==> config.mk <==
export PLATFORM = ihp-sg13g2
export DESIGN_NAME = scmp_agu_flat
export DESIGN_NICKNAME = d
export VERILOG_FILES = /design/src/rtl/scmp_agu_if.sv /design/src/rtl/scmp_agu.sv /design/src/flat_wrapper.sv
export SDC_FILE = /design/constraint.sdc
export NUM_CORES = 1
export LEC_CHECK = 0
export BUFFER_PORTS_ARGS = -buffer_cell sg13g2_buf_1
export CAP_MARGIN = 40
export CORE_ASPECT_RATIO = 1.2
export CORE_MARGIN = 20
export CORE_UTILIZATION = 53
export DETAILED_ROUTE_END_ITERATION = 7
export PLACE_DENSITY = 0.84
export RECOVER_POWER = 50
export SLEW_MARGIN = 10
export SYNTH_ARGS = -nofsm -noshare
export SYNTH_HDL_FRONTEND = slang
export SYNTH_SLANG_ARGS = --single-unit
==> constraint.sdc <==
create_clock -name clk -period 1.5 [get_ports clk]
set_clock_uncertainty 0.15 [all_clocks]
set_input_delay 0.225 -clock clk [delete_from_list [all_inputs] [get_ports clk]]
set_output_delay 0.225 -clock clk [all_outputs]
set_load 0.005 [all_outputs]
==> src/rtl/scmp_agu_if.sv <==
// scmp_agu_if: sequencer <-> AGU request/result bundle
interface scmp_agu_if #(
  parameter int ADDR_W = 16,
  parameter int PSEL_W = 2
);
  logic              req;
  logic [2:0]        op;
  logic [PSEL_W-1:0] ptr_sel;
  logic [7:0]        disp;
  logic [7:0]        ext;
  logic [ADDR_W-1:0] wdata;
  logic              busy;
  logic              done;
  logic [ADDR_W-1:0] ea;
  logic [ADDR_W-1:0] rdata;
  logic [ADDR_W-1:0] pc;
  modport master (output req, op, ptr_sel, disp, ext, wdata, input busy, done, ea, rdata, pc);
  modport slave  (input req, op, ptr_sel, disp, ext, wdata, output busy, done, ea, rdata, pc);
endinterface

==> src/rtl/scmp_agu.sv <==
// scmp_agu: SC/MP pointer bank and two-step page-wrapping effective address unit
module scmp_agu #(
  parameter int NPTR   = 4,
  parameter int ADDR_W = 16,
  parameter int PAGE_W = 12,
  parameter int PSEL_W = $clog2(NPTR)
) (
  input logic       clk,
  input logic       rst_n,
  scmp_agu_if.slave bus
);
  localparam logic [2:0] OP_NOP = 3'd0, OP_LD = 3'd1, OP_EA = 3'd2, OP_AUTO = 3'd3, OP_INC = 3'd4, OP_XCH = 3'd5;
  localparam int NSEL = 1 << PSEL_W;
  localparam logic [NSEL-1:0] SEL_OK = NSEL'((64'd1 << NPTR) - 64'd1);
  localparam logic [ADDR_W-1:0] PMASK = ADDR_W'((64'd1 << PAGE_W) - 64'd1);
  typedef enum logic [1:0] {S_IDLE, S_LO, S_HI} state_t;
  state_t r_state, w_next;
  logic [ADDR_W-1:0] r_ptr [NPTR];
  logic [2:0]        r_op;
  logic [PSEL_W-1:0] r_sel;
  logic [7:0]        r_d;
  logic [ADDR_W-1:0] r_wdata;
  logic [7:0]        r_lo;
  logic              r_c;
  logic              r_done;
  logic [ADDR_W-1:0] r_ea, r_rdata;
  logic [ADDR_W-1:0] w_p, w_sum, w_new, w_ea, w_rd;
  logic [ADDR_W-9:0] w_hi;
  logic [8:0]        w_lo;
  logic              w_wr;
  assign w_p  = r_ptr[r_sel];
  assign w_lo = {1'b0, w_p[7:0]} + {1'b0, r_d};
  // sign of d supplies the borrow (all-ones) into the high step
  assign w_hi  = w_p[ADDR_W-1:8] + {(ADDR_W-8){r_d[7]}} + (ADDR_W-8)'(r_c);
  assign w_sum = (w_p & ~PMASK) | ({w_hi, r_lo} & PMASK);
  always_ff @(posedge clk or negedge rst_n)
    if (!rst_n) r_state <= S_IDLE;
    else r_state <= w_next;
  always_comb begin
    w_next = r_state;
    w_wr   = 1'b0;
    w_new  = w_sum;
    w_ea   = w_sum;
    w_rd   = w_sum;
    w_next = r_state == S_IDLE ? (bus.req ? S_LO : S_IDLE) : r_state == S_LO ? S_HI : S_IDLE;
    w_wr   = r_op == OP_LD || r_op == OP_AUTO || r_op == OP_INC || r_op == OP_XCH;
    w_new  = (r_op == OP_LD || r_op == OP_XCH) ? r_wdata : w_sum;
    w_ea   = r_op == OP_LD ? r_wdata : (r_op == OP_XCH || (r_op == OP_AUTO && !r_d[7])) ? w_p : w_sum;
    w_rd   = r_op == OP_LD ? r_wdata : (r_op == OP_EA || r_op == OP_XCH) ? w_p : w_sum;
  end
  always_ff @(posedge clk or negedge rst_n)
    if (!rst_n) begin
      r_ptr   <= '{default: '0};
      r_op    <= OP_NOP;
      r_sel   <= '0;
      r_d     <= '0;
      r_wdata <= '0;
      r_lo    <= '0;
      r_c     <= 1'b0;
      r_done  <= 1'b0;
      r_ea    <= '0;
      r_rdata <= '0;
    end else begin
      r_done <= r_state == S_HI;
      if (r_state == S_IDLE && bus.req) begin
        r_op    <= (bus.op > OP_XCH || !SEL_OK[bus.ptr_sel]) ? OP_NOP : bus.op;
        r_sel   <= SEL_OK[bus.ptr_sel] ? bus.ptr_sel : '0;
        r_d     <= bus.op == OP_INC ? 8'd1 : bus.disp == 8'h80 ? bus.ext : bus.disp;
        r_wdata <= bus.wdata;
      end
      if (r_state == S_LO) begin
        r_lo <= w_lo[7:0];
        r_c  <= w_lo[8];
      end
      if (r_state == S_HI) begin
        if (w_wr) r_ptr[r_sel] <= w_new;
        if (r_op != OP_NOP) begin
          r_ea    <= w_ea;
          r_rdata <= w_rd;
        end
      end
    end
  assign bus.busy  = r_state != S_IDLE;
  assign bus.done  = r_done;
  assign bus.ea    = r_ea;
  assign bus.rdata = r_rdata;
  assign bus.pc    = r_ptr[0];
endmodule

==> src/flat_wrapper.sv <==
// flat-port wrapper written by rule: the top's interface ports become plain ports
module scmp_agu_flat 
#(
  parameter int NPTR   = 4,
  parameter int ADDR_W = 16,
  parameter int PAGE_W = 12,
  parameter int PSEL_W = $clog2(NPTR)
)
  (clk, rst_n, bus_req, bus_op, bus_ptr_sel, bus_disp, bus_ext, bus_wdata, bus_busy, bus_done, bus_ea, bus_rdata, bus_pc);
  scmp_agu_if #(.ADDR_W(ADDR_W), .PSEL_W(PSEL_W)) bus_i ();
  input logic clk;
  input logic rst_n;
  input wire logic [$bits(bus_i.req)-1:0] bus_req;
  input wire logic [$bits(bus_i.op)-1:0] bus_op;
  input wire logic [$bits(bus_i.ptr_sel)-1:0] bus_ptr_sel;
  input wire logic [$bits(bus_i.disp)-1:0] bus_disp;
  input wire logic [$bits(bus_i.ext)-1:0] bus_ext;
  input wire logic [$bits(bus_i.wdata)-1:0] bus_wdata;
  output wire logic [$bits(bus_i.busy)-1:0] bus_busy;
  output wire logic [$bits(bus_i.done)-1:0] bus_done;
  output wire logic [$bits(bus_i.ea)-1:0] bus_ea;
  output wire logic [$bits(bus_i.rdata)-1:0] bus_rdata;
  output wire logic [$bits(bus_i.pc)-1:0] bus_pc;
  assign bus_i.req = bus_req;
  assign bus_i.op = bus_op;
  assign bus_i.ptr_sel = bus_ptr_sel;
  assign bus_i.disp = bus_disp;
  assign bus_i.ext = bus_ext;
  assign bus_i.wdata = bus_wdata;
  assign bus_busy = bus_i.busy;
  assign bus_done = bus_i.done;
  assign bus_ea = bus_i.ea;
  assign bus_rdata = bus_i.rdata;
  assign bus_pc = bus_i.pc;
  scmp_agu #(.NPTR(NPTR), .ADDR_W(ADDR_W), .PAGE_W(PAGE_W), .PSEL_W(PSEL_W)) u_core (.clk(clk), .rst_n(rst_n), .bus(bus_i));
endmodule
* Yosys cells after proc, flatten, opt, wreduce, memory -nomap -nowiden *
Cells that the tools add are included.

cells by class
  $add $sub $neg = 3
  multiply operators = 0
  divide/modulo/power cells = 0
  magnitude comparators = 4
  equality and inequality tests = 9
  shift operators = 0
  mux-type cells = 20
  bitwise logic cells = 2
  reduce and logical (&&, ||, !) cells = 17

operators with widths
  operator            number
  $mux 16             8
  $bwmux 64           1
  $bmux 16 s2         1
  $demux 16 s2        1
  $mux 8              2
  $or 16x12->16       1
  $add 8x8->9         1
  $eq 3x3->1 const B  3
  $eq 8x8->1 const B  1
  $logic_or 1x1->1    7
  $eq 3x2->1 const B  2
  $mux 2              3
  $add 4x1->4         1
  $add 4x4->4         1
  $reduce_and 2->1    2
  $eq 3x1->1 const B  1
  $ge 3x3->1 const B  1
  $gt 3x3->1 const B  1
  $logic_and 1x1->1   3
  $lt 2x3->1 const B  1
  $lt 3x1->1 const B  1
  $mux 3              1
  $not 2->3           1
  $reduce_bool 3->1   1
  7 further kinds     9

word-level totals
  flip-flop bits (word level) = 137
  bits in latches = 0
  memory bits (writable) = 0
  bits in read-only memories = 0
  output and inout bits = 50
  logic and storage cells = 69
  memories = 0

* Logic depth before layout (Yosys ltp) *
Gate-level depths: netlist of the first run.

  depth in word-level cells = 9
  mapped depth = 9
  depth with buffers taken out = 7

* Least setup slack after synthesis of the first run *
Ideal clock, no wire load.

  kind = reg-to-reg
  from = register u_core.r_sel[0]
  to = register u_core.r_lo[6]
  library setup time = 0.117 ns
  arrival time = 1.309 ns
  required time = 1.233 ns
  slack = -0.076 ns
  stages on the path, launching flop included = 9
  cell sequence = dfrbpq_1 buf_16 mux2_2 a22oi_1 a221oi_1 o21ai_1 a221oi_1 mux2_1 nand2_2

between the ends
  cells in the longest elaborated chain, start to end = 5

RTL lines
  what                                        line            source
  from (decl)                                 scmp_agu.sv:20  logic [PSEL_W-1:0] r_sel;
  from (signal assigned)                      scmp_agu.sv:67  r_sel <= SEL_OK[bus.ptr_sel] ? bus.ptr_sel : '0;
  $not 2->3 (not written as such)             scmp_agu.sv:31  assign w_p = r_ptr[r_sel];
  $bmux 16 s2                                 scmp_agu.sv:31
  $mux 16 (not written as such) (2 in a row)  scmp_agu.sv:31
  $add 8x8->9                                 scmp_agu.sv:32  assign w_lo = {1'b0, w_p[7:0]} + {1'b0, r_d};
  to (signal assigned)                        scmp_agu.sv:72  r_lo <= w_lo[7:0];
  to (decl)                                   scmp_agu.sv:23  logic [7:0] r_lo;

Every way passes these cells. The select of a mux whose other input is x is not followed.
A chain may end at the register's enable or synchronous reset.

* Worst setup path after layout of the first run *
  from = register u_core.r_sel[0]
  to = register u_core.r_lo[7]

The elaborated chain is that of the path after synthesis.

==> results of run 1 <==
==> metrics by stage <==
stage	setup TNS [ns]	utilization	std cells	total power [W]
6_report	-6.01	0.724	924	0.0168
2_1_floorplan	-0.112	-	643	0.00976
4_1_cts	-1.91	0.709	901	0.0159
3_5_place_dp	-3.26	0.603	796	0.0111
3_3_place_gp	-1.36	0.603	796	0.0109
5_1_grt	-8.07	0.724	924	0.0174
==> metal layers <==
layer | part of all wire | global-route usage | vias to the layer above
Metal1 | - | - | 2918
Metal2 | 0.47 | 0.296 | 3209
Metal3 | 0.39 | 0.154 | 580
Metal4 | 0.14 | 0.0194 | 25
Metal5 | 0.0036 | 0 | -
==> worst min-delay path: stages <==
cell	delay (ns)
buf_1	0.06
a21oi_1	0.07
o21ai_1	0.07
==> power by group <==
part	internal, W	switching, W	total [W]
combinational	0.00237	0.00255	0.00492
sequential	0.00662	0.000692	0.00732
clock	0.00317	0.00141	0.00458
total	0.0122	0.00465	0.0168
==> path summary, 6_finish.rpt <==
path	endpoint	slack, ns
worst min-delay path	u_core.r_d[3]$_DFFE_PN0P_	-0.05
worst min register to register	u_core.bus.ea[0]$_DFFE_PN0P_	0.13
worst max-delay path	u_core.r_lo[7]$_DFFE_PN0P_	-0.41
min in group asynchronous	u_core.bus.pc[5]$_DFFE_PN0P_	0.10
max in group asynchronous	u_core.r_ptr[27]$_DFFE_PN0P_	0.51
worst max register to register	u_core.r_lo[7]$_DFFE_PN0P_	-0.41
==> state kept, by name (all words and copies together) (netlist names), 3 cells and up <==
signal	count
u_core.r_ptr	48
u_core.bus.pc	16
u_core.r_wdata	16
u_core.bus.rdata	15
u_core.bus.ea	13
u_core.r_d	8
u_core.r_lo	8
u_core.r_op	3
==> cell families (layout without fill, tap and decap cells) <==
logic type	Yosys count	count (layout)	synth area share
simple gates	165	165	0.110
mux	112	112	0.185
compound gates	129	129	0.100
xor+xnor	24	24	0.0280
buf+inv	80	361	0.0528
flops	133	133	0.523
==> cell usage in the layout (no fill, tap or decap), types with 3 or more instances in the layout <==
cell	netlist	layout
xnor2_1	19	19
buf_4	1	5
buf_1	54	202
nand2_2	1	3
nor4_2	0	3
inv_1	17	19
and2_1	15	13
nor2b_2	0	3
buf_16	2	17
xor2_1	5	5
mux2_2	7	7
o21ai_1	61	61
buf_2	4	26
a21o_1	5	5
nand2_1	52	50
nand3_1	7	7
nor2b_1	9	6
and3_1	4	4
mux2_1	92	92
dlygate4sd3_1	0	39
buf_8	1	49
nor2_1	38	36
inv_2	1	3
a21oi_2	0	10
a22oi_1	9	9
a21oi_1	46	36
a221oi_1	8	8
mux4_1	13	13
nand2b_1	19	18
nor3_2	0	5
dfrbpq_1	133	131
nor3_1	8	3
==> cell type report <==
class | instances | area share
inverters | 18 | 0.00663
flip-flops and latches | 133 | 0.397
repair buffers | 289 | 0.173
multi-input cells | 430 | 0.331
clock buffers | 49 | 0.0916
clock inverters | 5 | 0.00166
==> repair_timing <==
action,CTS,global route
endpoints found under the setup margin,42,82
cloned,0,0
hold buffers,40,1
pin swaps,19,33
endpoints found under the hold margin,29,1
resized for setup,20,56
setup buffers,11,27
==> impl_results.md, run 1 <==
- Remaining number of nets flagged by the antenna check after routing: 0
- Mean post-synth cell area: 19.4 sq um
- Reg clk slew, reported paths: 0.03 ns
- Ordered cell list for the critical path: buf_1, mux2_2, a22oi_1, a221oi_1, o21ai_1, buf_2, a221oi_1, xnor2_1, o21ai_1
- Initial antenna violation count: 0
- Post-synthesis cell count: 643
- Commonest cells in the netlist: dfrbpq_1, mux2_1, o21ai_1
- Average detailed-routed wire length per instance: 37.7 um
- Final Cycle Share: 1.27
- Number of max-fanout violations in the final report: 1
- Required @ worst endpoint: 1.57 ns
- Multi-input gate area in the final layout: 5430 sq um
- Final period demand of the worst path: 1.91 ns
- Number of filler instances in the final layout: 853
- Chip Height: 208 um
- Total number of vias: 6732
- TritonCTS Buffers: 49
- Initial Utilization: 0.548
- Number of flip-flops and latches in the synthesized netlist: 133
- Maximum clock frequency: 0.524 GHz
- Area added between synthesis and finish: 32.0%
- Critical path origin: u_core.r_sel[0]$_DFFE_PN0P_
- Rel. slew slack: 0.857
- Setup WS post-layout: -0.408 ns
- Wire length of the first global-routing pass: 47100 um
- Area of the core region: 22700 sq um
- DRC violation total after the first TritonRoute iteration: 812
- Yosys warns: 1
- Worst Hold Margin: -0.0486 ns
- H-tree levels: 5
- Bufs and invs on worst path: 2
- Detailed-routing wirelength on Metal2: 16400 um
- Total number of cells along the worst setup path: 9
- Hold depth: 3
- Pre-CTS worst setup slack: -0.156 ns
- HP Class: primary input to register
- Total non-filler cell area in the finished layout: 16400 sq um
- Net count, final: 961
- Placement-stage cell area: 13700 sq um
- Unrepaired setup endpoints after global routing: yes
- Count of unresolved DRC violations after routing: 0
- Routed wire length: 34900 um
- Fin. max-slew vios: 0
- Std-Cell Rows: 43
- Crit. End Element: register
- Horizontal die dimension: 180 um
- Category of the critical setup timing path: register to register
- Signal arrival time at the worst endpoint: 1.98 ns
- Die Area: 37400 sq um
- Cell taking the most area after synthesis: dfrbpq_1
- Cell Area, Synth: 12400 sq um
- Peak ir drop on the vdd network: 15500 uV
- Slowest cell on crit path: a221oi_1
- Number of vias per cell after detailed routing: 7.29
- Clock tree from TritonCTS: done
- # Max-Cap Violations: 0
- Delay of the slowest cell on the worst path: 0.27 ns
- Post-Syn Nets: 683
- Portion of the post-synthesis area used by sequential elements: 0.523
- Final estimated routing congestion in global placement: 0.478
- Total track usage: 0.113
- Register Area: 6520 sq um
- Standby leakage power: 561 nW
- Largest net degree at the start of global routing: 17
- Most instantiated library cell after synthesis: dfrbpq_1
- TritonCTS Sinks: 133
- Clock Tree Buf Depth: 3
- Crit start category: register
- Kind of cell with the highest combined delay on the critical path: compound AO/OA/AOI/OAI gates
- Number of library cell types mapped by synthesis: 33
- Routed Metal3 length: 13500 um
- R2r worst-path depth: 9
- Length of routed Metal4 wiring: 4810 um
- Power density cells: 1020 nW/um^2
- Leading post-synthesis cells by cell area: dfrbpq_1, mux2_1, o21ai_1
- Hold Fails Final Rpt: 1
- Leftover overflow at the end of global routing: 0
- TritonRoute pass-1 iters: 5
- Worst skew pair latency: 0.37 ns
- Number of global-route vias before repair: 6401
- Hold path start: bus_ext[3]
- Share of final-layout standard cells stronger than drive strength 1: 0.150
- Count of inserted antenna diode cells: 0
- Detailed-placement wirelength estimate: 19500 um
- Taps Inserted: 0
- Failing checks: hold timing, fanout limit, setup timing
- Clk Tree Root Cell: buf_8
- Final-report setup violation count: 37
- Slew at the pin closest to its max-slew limit: 0.359 ns
- Top-Level Pins: 90
- Ys flop type: dfrbpq_1
- Area share of the largest cell type after synthesis: 0.523
- Origin of the critical flop-to-flop path: u_core.r_sel[0]$_DFFE_PN0P_
- Largest fanout on the critical path: 6
- Status: complete, but fails checks
- Number of port buffers: 89
(Power assumes the default switching activity.)
==> inputs of run 2 (changes only) <==
Settings changed: ABC_AREA set to 1, CORE_UTILIZATION 53 to 52, PLACE_DENSITY 0.84 to 0.83.
==> run 2 against run 1 <==
Effect of this change: the flow finishes with violations (fanout limit, setup timing); critical endpoint is now u_core.bus.rdata[11]$_DFFE_PN0P_; highest routed layer unchanged; critical path depth up 7; synthesized area fell by 3.5%; power up 1.1%; hold slack gained 0.089 ns; core utilization shrank 1.3 points; non-clock buffer count up 5; largest cell class unchanged.
==> impl_results.md, run 2 <==
- Horizontal die dimension: 179 um
- Fin. max-slew vios: 0
- TritonCTS Buffers: 49
- Taps Inserted: 0
- Number of library cell types mapped by synthesis: 29
- Leftover overflow at the end of global routing: 0
- Hold depth: 4
- Initial Utilization: 0.534
- Wire length of the first global-routing pass: 45300 um
- Count of inserted antenna diode cells: 0
- Ys flop type: dfrbpq_1
- Worst Hold Margin: 0.0407 ns
- Signal arrival time at the worst endpoint: 1.92 ns
- Largest fanout on the critical path: 5
- Average detailed-routed wire length per instance: 29.6 um
- Largest register FFs: 48
- Power, Total: 0.0170 W
- Std-Cell Rows: 43
- Crit. End Element: register
- Failing checks: fanout limit, setup timing
- Number of max-fanout violations in the final report: 1
- Remaining number of nets flagged by the antenna check after routing: 0
- Worst skew pair latency: 0.37 ns
- HP Class: primary input to register
- Peak ir drop on the vdd network: 18600 uV
- Category of the critical setup timing path: register to register
- Clk Tree Root Cell: buf_8
- H-tree levels: 5
- Maximum clock frequency: 0.541 GHz
- Initial antenna violation count: 0
- Register-to-register setup slack: -0.35 ns
- Setup TNS after final layout: -7.34 ns
- Net count, final: 1071
- Yosys warns: 1
- Total number of vias: 6790
- DRC violation total after the first TritonRoute iteration: 504
- Chip Height: 206 um
- Share of final-layout standard cells stronger than drive strength 1: 0.145
- Cell Area, Synth: 12000 sq um
- Portion of the post-synthesis area used by sequential elements: 0.543
- Final Cycle Share: 1.23
- Final period demand of the worst path: 1.85 ns
- TritonCTS Sinks: 133
- Number of vias per cell after detailed routing: 6.57
- Die Area: 36900 sq um
- Routed wire length: 30600 um
- Post-synthesis cell count: 741
- Number of flip-flops and latches in the synthesized netlist: 133
- Total track usage: 0.110
- Largest net degree at the start of global routing: 17
- Rel. slew slack: 0.852
- Post-Syn Nets: 781
- R2r worst-path depth: 16
- Slew at the pin closest to its max-slew limit: 0.372 ns
- Count of unresolved DRC violations after routing: 0
- Power density cells: 1070 nW/um^2
- Number of global-route vias before repair: 6278
- TritonRoute pass-1 iters: 5
- Most instantiated library cell after synthesis: dfrbpq_1
- Clock tree from TritonCTS: done
- Unrepaired setup endpoints after global routing: yes
- Clock Tree Buf Depth: 3
- Hold Fails Final Rpt: 0
- Status: complete, but fails checks
- Final estimated routing congestion in global placement: 0.534
- Setup WS post-layout: -0.347 ns
- Reg clk slew, reported paths: 0.02 ns
- Register with the most flip-flops: u_core.r_ptr
- Number of filler instances in the final layout: 906
- Area share of the largest cell type after synthesis: 0.543
- Required @ worst endpoint: 1.57 ns
- Area of the core region: 22500 sq um
- # Max-Cap Violations: 0
- Top-Level Pins: 90
- Cell taking the most area after synthesis: dfrbpq_1
- Number of port buffers: 89
- Commonest cells in the netlist: dfrbpq_1, a21oi_1, inv_1
- Detailed-placement wirelength estimate: 19900 um
- Most common cell after layout, fill and taps aside: buf_1
- Final-report setup violation count: 43
- Leading post-synthesis cells by cell area: dfrbpq_1, a21oi_1, mux2_1
- Final core utilization: 0.710
- Area added between synthesis and finish: 32.9%
- Crit start category: register
- Mean post-synth cell area: 16.2 sq um
- Standby leakage power: 562 nW
- Commonest cells after routing, fill and taps aside: buf_1, dfrbpq_1, inv_1
run 2: power by group:
part / total [W] / switching, W / internal [W]
logic: 0.00501 / 0.00286 / 0.00215
registers: 0.00749 / 0.000666 / 0.00682
clock network: 0.00451 / 0.00135 / 0.00317
total: 0.0170 / 0.00488 / 0.0121
run 2: through the flow:
step                      instances  instance area, sq um  worst slack (ns)
after floorplan                 741                 12000           -0.0439
final                          1034                 16000            -0.347
after global routing           1034                 16000            -0.496
after detailed placement        920                 13600            -0.234
after global placement          920                 13600            -0.109
after CTS                      1028                 16000            -0.208
run 2: cell families (layout without fill, tap and decap cells):
kind of cell / count (synthesis) / after routing / synth area share
compound gates: 206 / 206 / 0.164
xor+xnor: 16 / 16 / 0.0193
buf+inv: 148 / 441 / 0.0834
flops: 133 / 133 / 0.543
mux: 38 / 38 / 0.0574
simple gates: 200 / 200 / 0.133
run 2: final timing paths:
kind / startpoint / end
hold / removal: bus_req / u_core.r_op[2]$_DFFE_PN0P_
setup / recovery: u_core.r_sel[1]$_DFFE_PN0P_ / u_core.bus.rdata[11]$_DFFE_PN0P_
max in group asynchronous: rst_n / u_core.r_d[3]$_DFFE_PN0P_
setup reg to reg: u_core.r_sel[1]$_DFFE_PN0P_ / u_core.bus.rdata[11]$_DFFE_PN0P_
hold reg to reg: u_core.bus.rdata[8]$_DFFE_PN0P_ / u_core.bus.rdata[8]$_DFFE_PN0P_
min in group asynchronous: rst_n / u_core.r_ptr[25]$_DFFE_PN0P_
run 2: cell type report:
class	count	area, sq um	share of cell area
clock buffers	49	1500	0.0943
clock inverters	5	27.2	0.00171
inverters	93	539	0.0338
multi-input cells	460	4620	0.290
flip-flops and latches	133	6520	0.409
repair buffers	294	2750	0.172
run 2: critical path: stages (launching register included):
cell and delay, ns:
dfrbpq_2 0.20, buf_8 0.09, inv_8 0.03, nor2_2 0.09, nand2_1 0.07, o21ai_1 0.07, nor2_2 0.07, xnor2_1 0.12
nand2_1 0.08, o21ai_1 0.09, nand2_2 0.09, nand3_1 0.06, nand3_1 0.13, buf_1 0.11, nand3_1 0.08, nand2_2 0.07
a22oi_1 0.10
run 2: per-layer routing:
layer / wire (um) / GRT usage
Metal2: 15500 / 0.302
Metal3: 11500 / 0.148
Metal4: 3620 / 0.00685
Metal5: 39 / 0
run 2: repair_timing:
action,CTS,global route
resized for setup,24,41
pin swaps,26,31
setup endpoints to repair,49,75
hold buffers,38,0
endpoints found under the hold margin,29,0
setup buffers,16,14
==> inputs of run 3 (changes only) <==
Settings changed: MAX_ROUTING_LAYER set to Metal4, SKIP_LAST_GASP set to 1.
==> run 3 against run 2 <==
Effect of this change: power is 0.20% higher; largest cell class unchanged; register-to-register slack worse by 0.02 ns; maximum frequency is 1.0% lower; the run still ends with fanout limit, setup timing unresolved; core utilization is 0.081 points higher; combinational power hardly changed; sequential power hardly changed; global-route usage is 4.2 points higher.
==> impl_results.md, run 3 (same netlist as run 2, synthesis figures left out) <==
- Pre-CTS worst setup slack: -0.234 ns
- Net count, final: 1071
- Required @ worst endpoint: 1.58 ns
- Clk Tree Root Cell: buf_8
- Remaining number of nets flagged by the antenna check after routing: 0
- DRC violation total after the first TritonRoute iteration: 487
- Horizontal die dimension: 179 um
- Count of inserted antenna diode cells: 0
- Worst skew pair latency: 0.37 ns
- Average detailed-routed wire length per instance: 30.1 um
- Total track usage: 0.152
- Crit start category: register
- Unrepaired setup endpoints after global routing: yes
- Maximum clock frequency: 0.536 GHz
- Number of global-route vias before repair: 6296
- Chip Height: 206 um
- TritonCTS Sinks: 133
- Standby leakage power: 561 nW
- Share of final-layout standard cells stronger than drive strength 1: 0.152
- Largest register FFs: 48
- Clock tree from TritonCTS: done
- Crit. End Element: register
- Category of the critical setup timing path: register to register
- Largest fanout on the critical path: 5
- Leftover overflow at the end of global routing: 0
- Peak ir drop on the vdd network: 18300 uV
- Hold Fails Final Rpt: 0
- Setup WS post-layout: -0.367 ns
- Final estimated routing congestion in global placement: 0.664
- Area added between synthesis and finish: 33.0%
- TritonCTS Buffers: 49
- Reg clk slew, reported paths: 0.02 ns
- Wire length of the first global-routing pass: 45500 um
- Final Cycle Share: 1.24
- Initial antenna violation count: 0
- Initial Utilization: 0.534
- Most common cell after layout, fill and taps aside: buf_1
- Fin. max-slew vios: 0
- Register with the most flip-flops: u_core.r_ptr
- Number of vias per cell after detailed routing: 6.62
- Detailed-placement wirelength estimate: 19900 um
- Count of unresolved DRC violations after routing: 0
- Register-to-register setup slack: -0.37 ns
- Taps Inserted: 0
- Final-report setup violation count: 45
- Area of the core region: 22500 sq um
- # Max-Cap Violations: 0
- Std-Cell Rows: 43
- Commonest cells after routing, fill and taps aside: buf_1, dfrbpq_1, inv_1, a21oi_1, o21ai_1
- Clock Tree Buf Depth: 3
- TritonRoute pass-1 iters: 4
- Number of max-fanout violations in the final report: 1
- Power, Total: 0.0170 W
- Rel. slew slack: 0.839
- Total non-filler cell area in the finished layout: 16000 sq um
- Slew at the pin closest to its max-slew limit: 0.405 ns
- Routed wire length: 31200 um
- Signal arrival time at the worst endpoint: 1.95 ns
- Largest net degree at the start of global routing: 17
- Power density cells: 1070 nW/um^2
- Final period demand of the worst path: 1.87 ns
- Total number of vias: 6845
- Die Area: 36900 sq um
- Status: complete, but fails checks
- Top-Level Pins: 90
- Placement-stage cell area: 13600 sq um
- H-tree levels: 5
- Failing checks: fanout limit, setup timing
- HP Class: primary input to register
- Number of port buffers: 89
- Worst Hold Margin: 0.0367 ns
-- run 3: routing by layer --
layer	wire length [um]	GRT usage
Metal2	16000	0.303
Metal5	0	-
Metal4	3500	0.00611
Metal3	11700	0.148
-- run 3: where the power goes --
part           switching [W]  internal (W)  total (W)
clock                0.00136       0.00317    0.00452
combinational        0.00288       0.00215    0.00503
sequential          0.000674       0.00682    0.00749
-- run 3: path summary, 6_finish.rpt --
| check | from | end | cells after the start |
|---|---|---|---|
| setup / recovery | u_core.r_sel[1]$_DFFE_PN0P_ | u_core.r_lo[6]$_DFFE_PN0P_ | 18 |
| hold / removal | bus_req | u_core.r_op[2]$_DFFE_PN0P_ | 4 |
| setup reg to reg | u_core.r_sel[1]$_DFFE_PN0P_ | u_core.r_lo[6]$_DFFE_PN0P_ | 18 |
| hold reg to reg | u_core.bus.ea[3]$_DFFE_PN0P_ | u_core.bus.ea[3]$_DFFE_PN0P_ | 2 |
| max in group asynchronous | rst_n | u_core.r_lo[0]$_DFFE_PN0P_ | 3 |
| min in group asynchronous | rst_n | u_core.r_ptr[25]$_DFFE_PN0P_ | 2 |
-- run 3: metrics by stage --
stage / utilization / cells / setup TNS (ns)
2_1_floorplan: - / 741 / -0.341
3_3_place_gp: 0.606 / 920 / -1.88
3_5_place_dp: 0.606 / 920 / -4.38
4_1_cts: 0.711 / 1028 / -3.85
5_1_grt: 0.711 / 1034 / -13.23
6_report: 0.711 / 1034 / -7.39
-- run 3: critical path, cell delays in order (launching register included) --
cell      delay [ns]
dfrbpq_2        0.19
buf_8           0.09
inv_8           0.03
buf_1           0.08
nand3_1         0.08
nand2_1         0.09
nor2_2          0.10
nand2_2         0.09
a21oi_2         0.12
nand2_2         0.09
nand3_1         0.07
nand2_2         0.07
nand2_2         0.05
nand2_2         0.07
nand2_2         0.04
nand2_2         0.05
buf_1           0.07
xnor2_1         0.10
a21oi_1         0.09
-- run 3: cell type report --
class	instances	area, sq um
Inverter	93	539
Multi-Input combinational cell	460	4640
Clock inverter	5	27.2
Clock buffer	49	1500
Fill cell	908	6490
Sequential cell	133	6520
Timing Repair Buffer	294	2750
-- run 3: what timing repair did --
action	CTS	global route
resized for setup	22	49
pin swaps	26	34
hold buffers	38	0
hold endpoints to repair	29	0
endpoints found under the setup margin	49	75
setup buffers	16	14
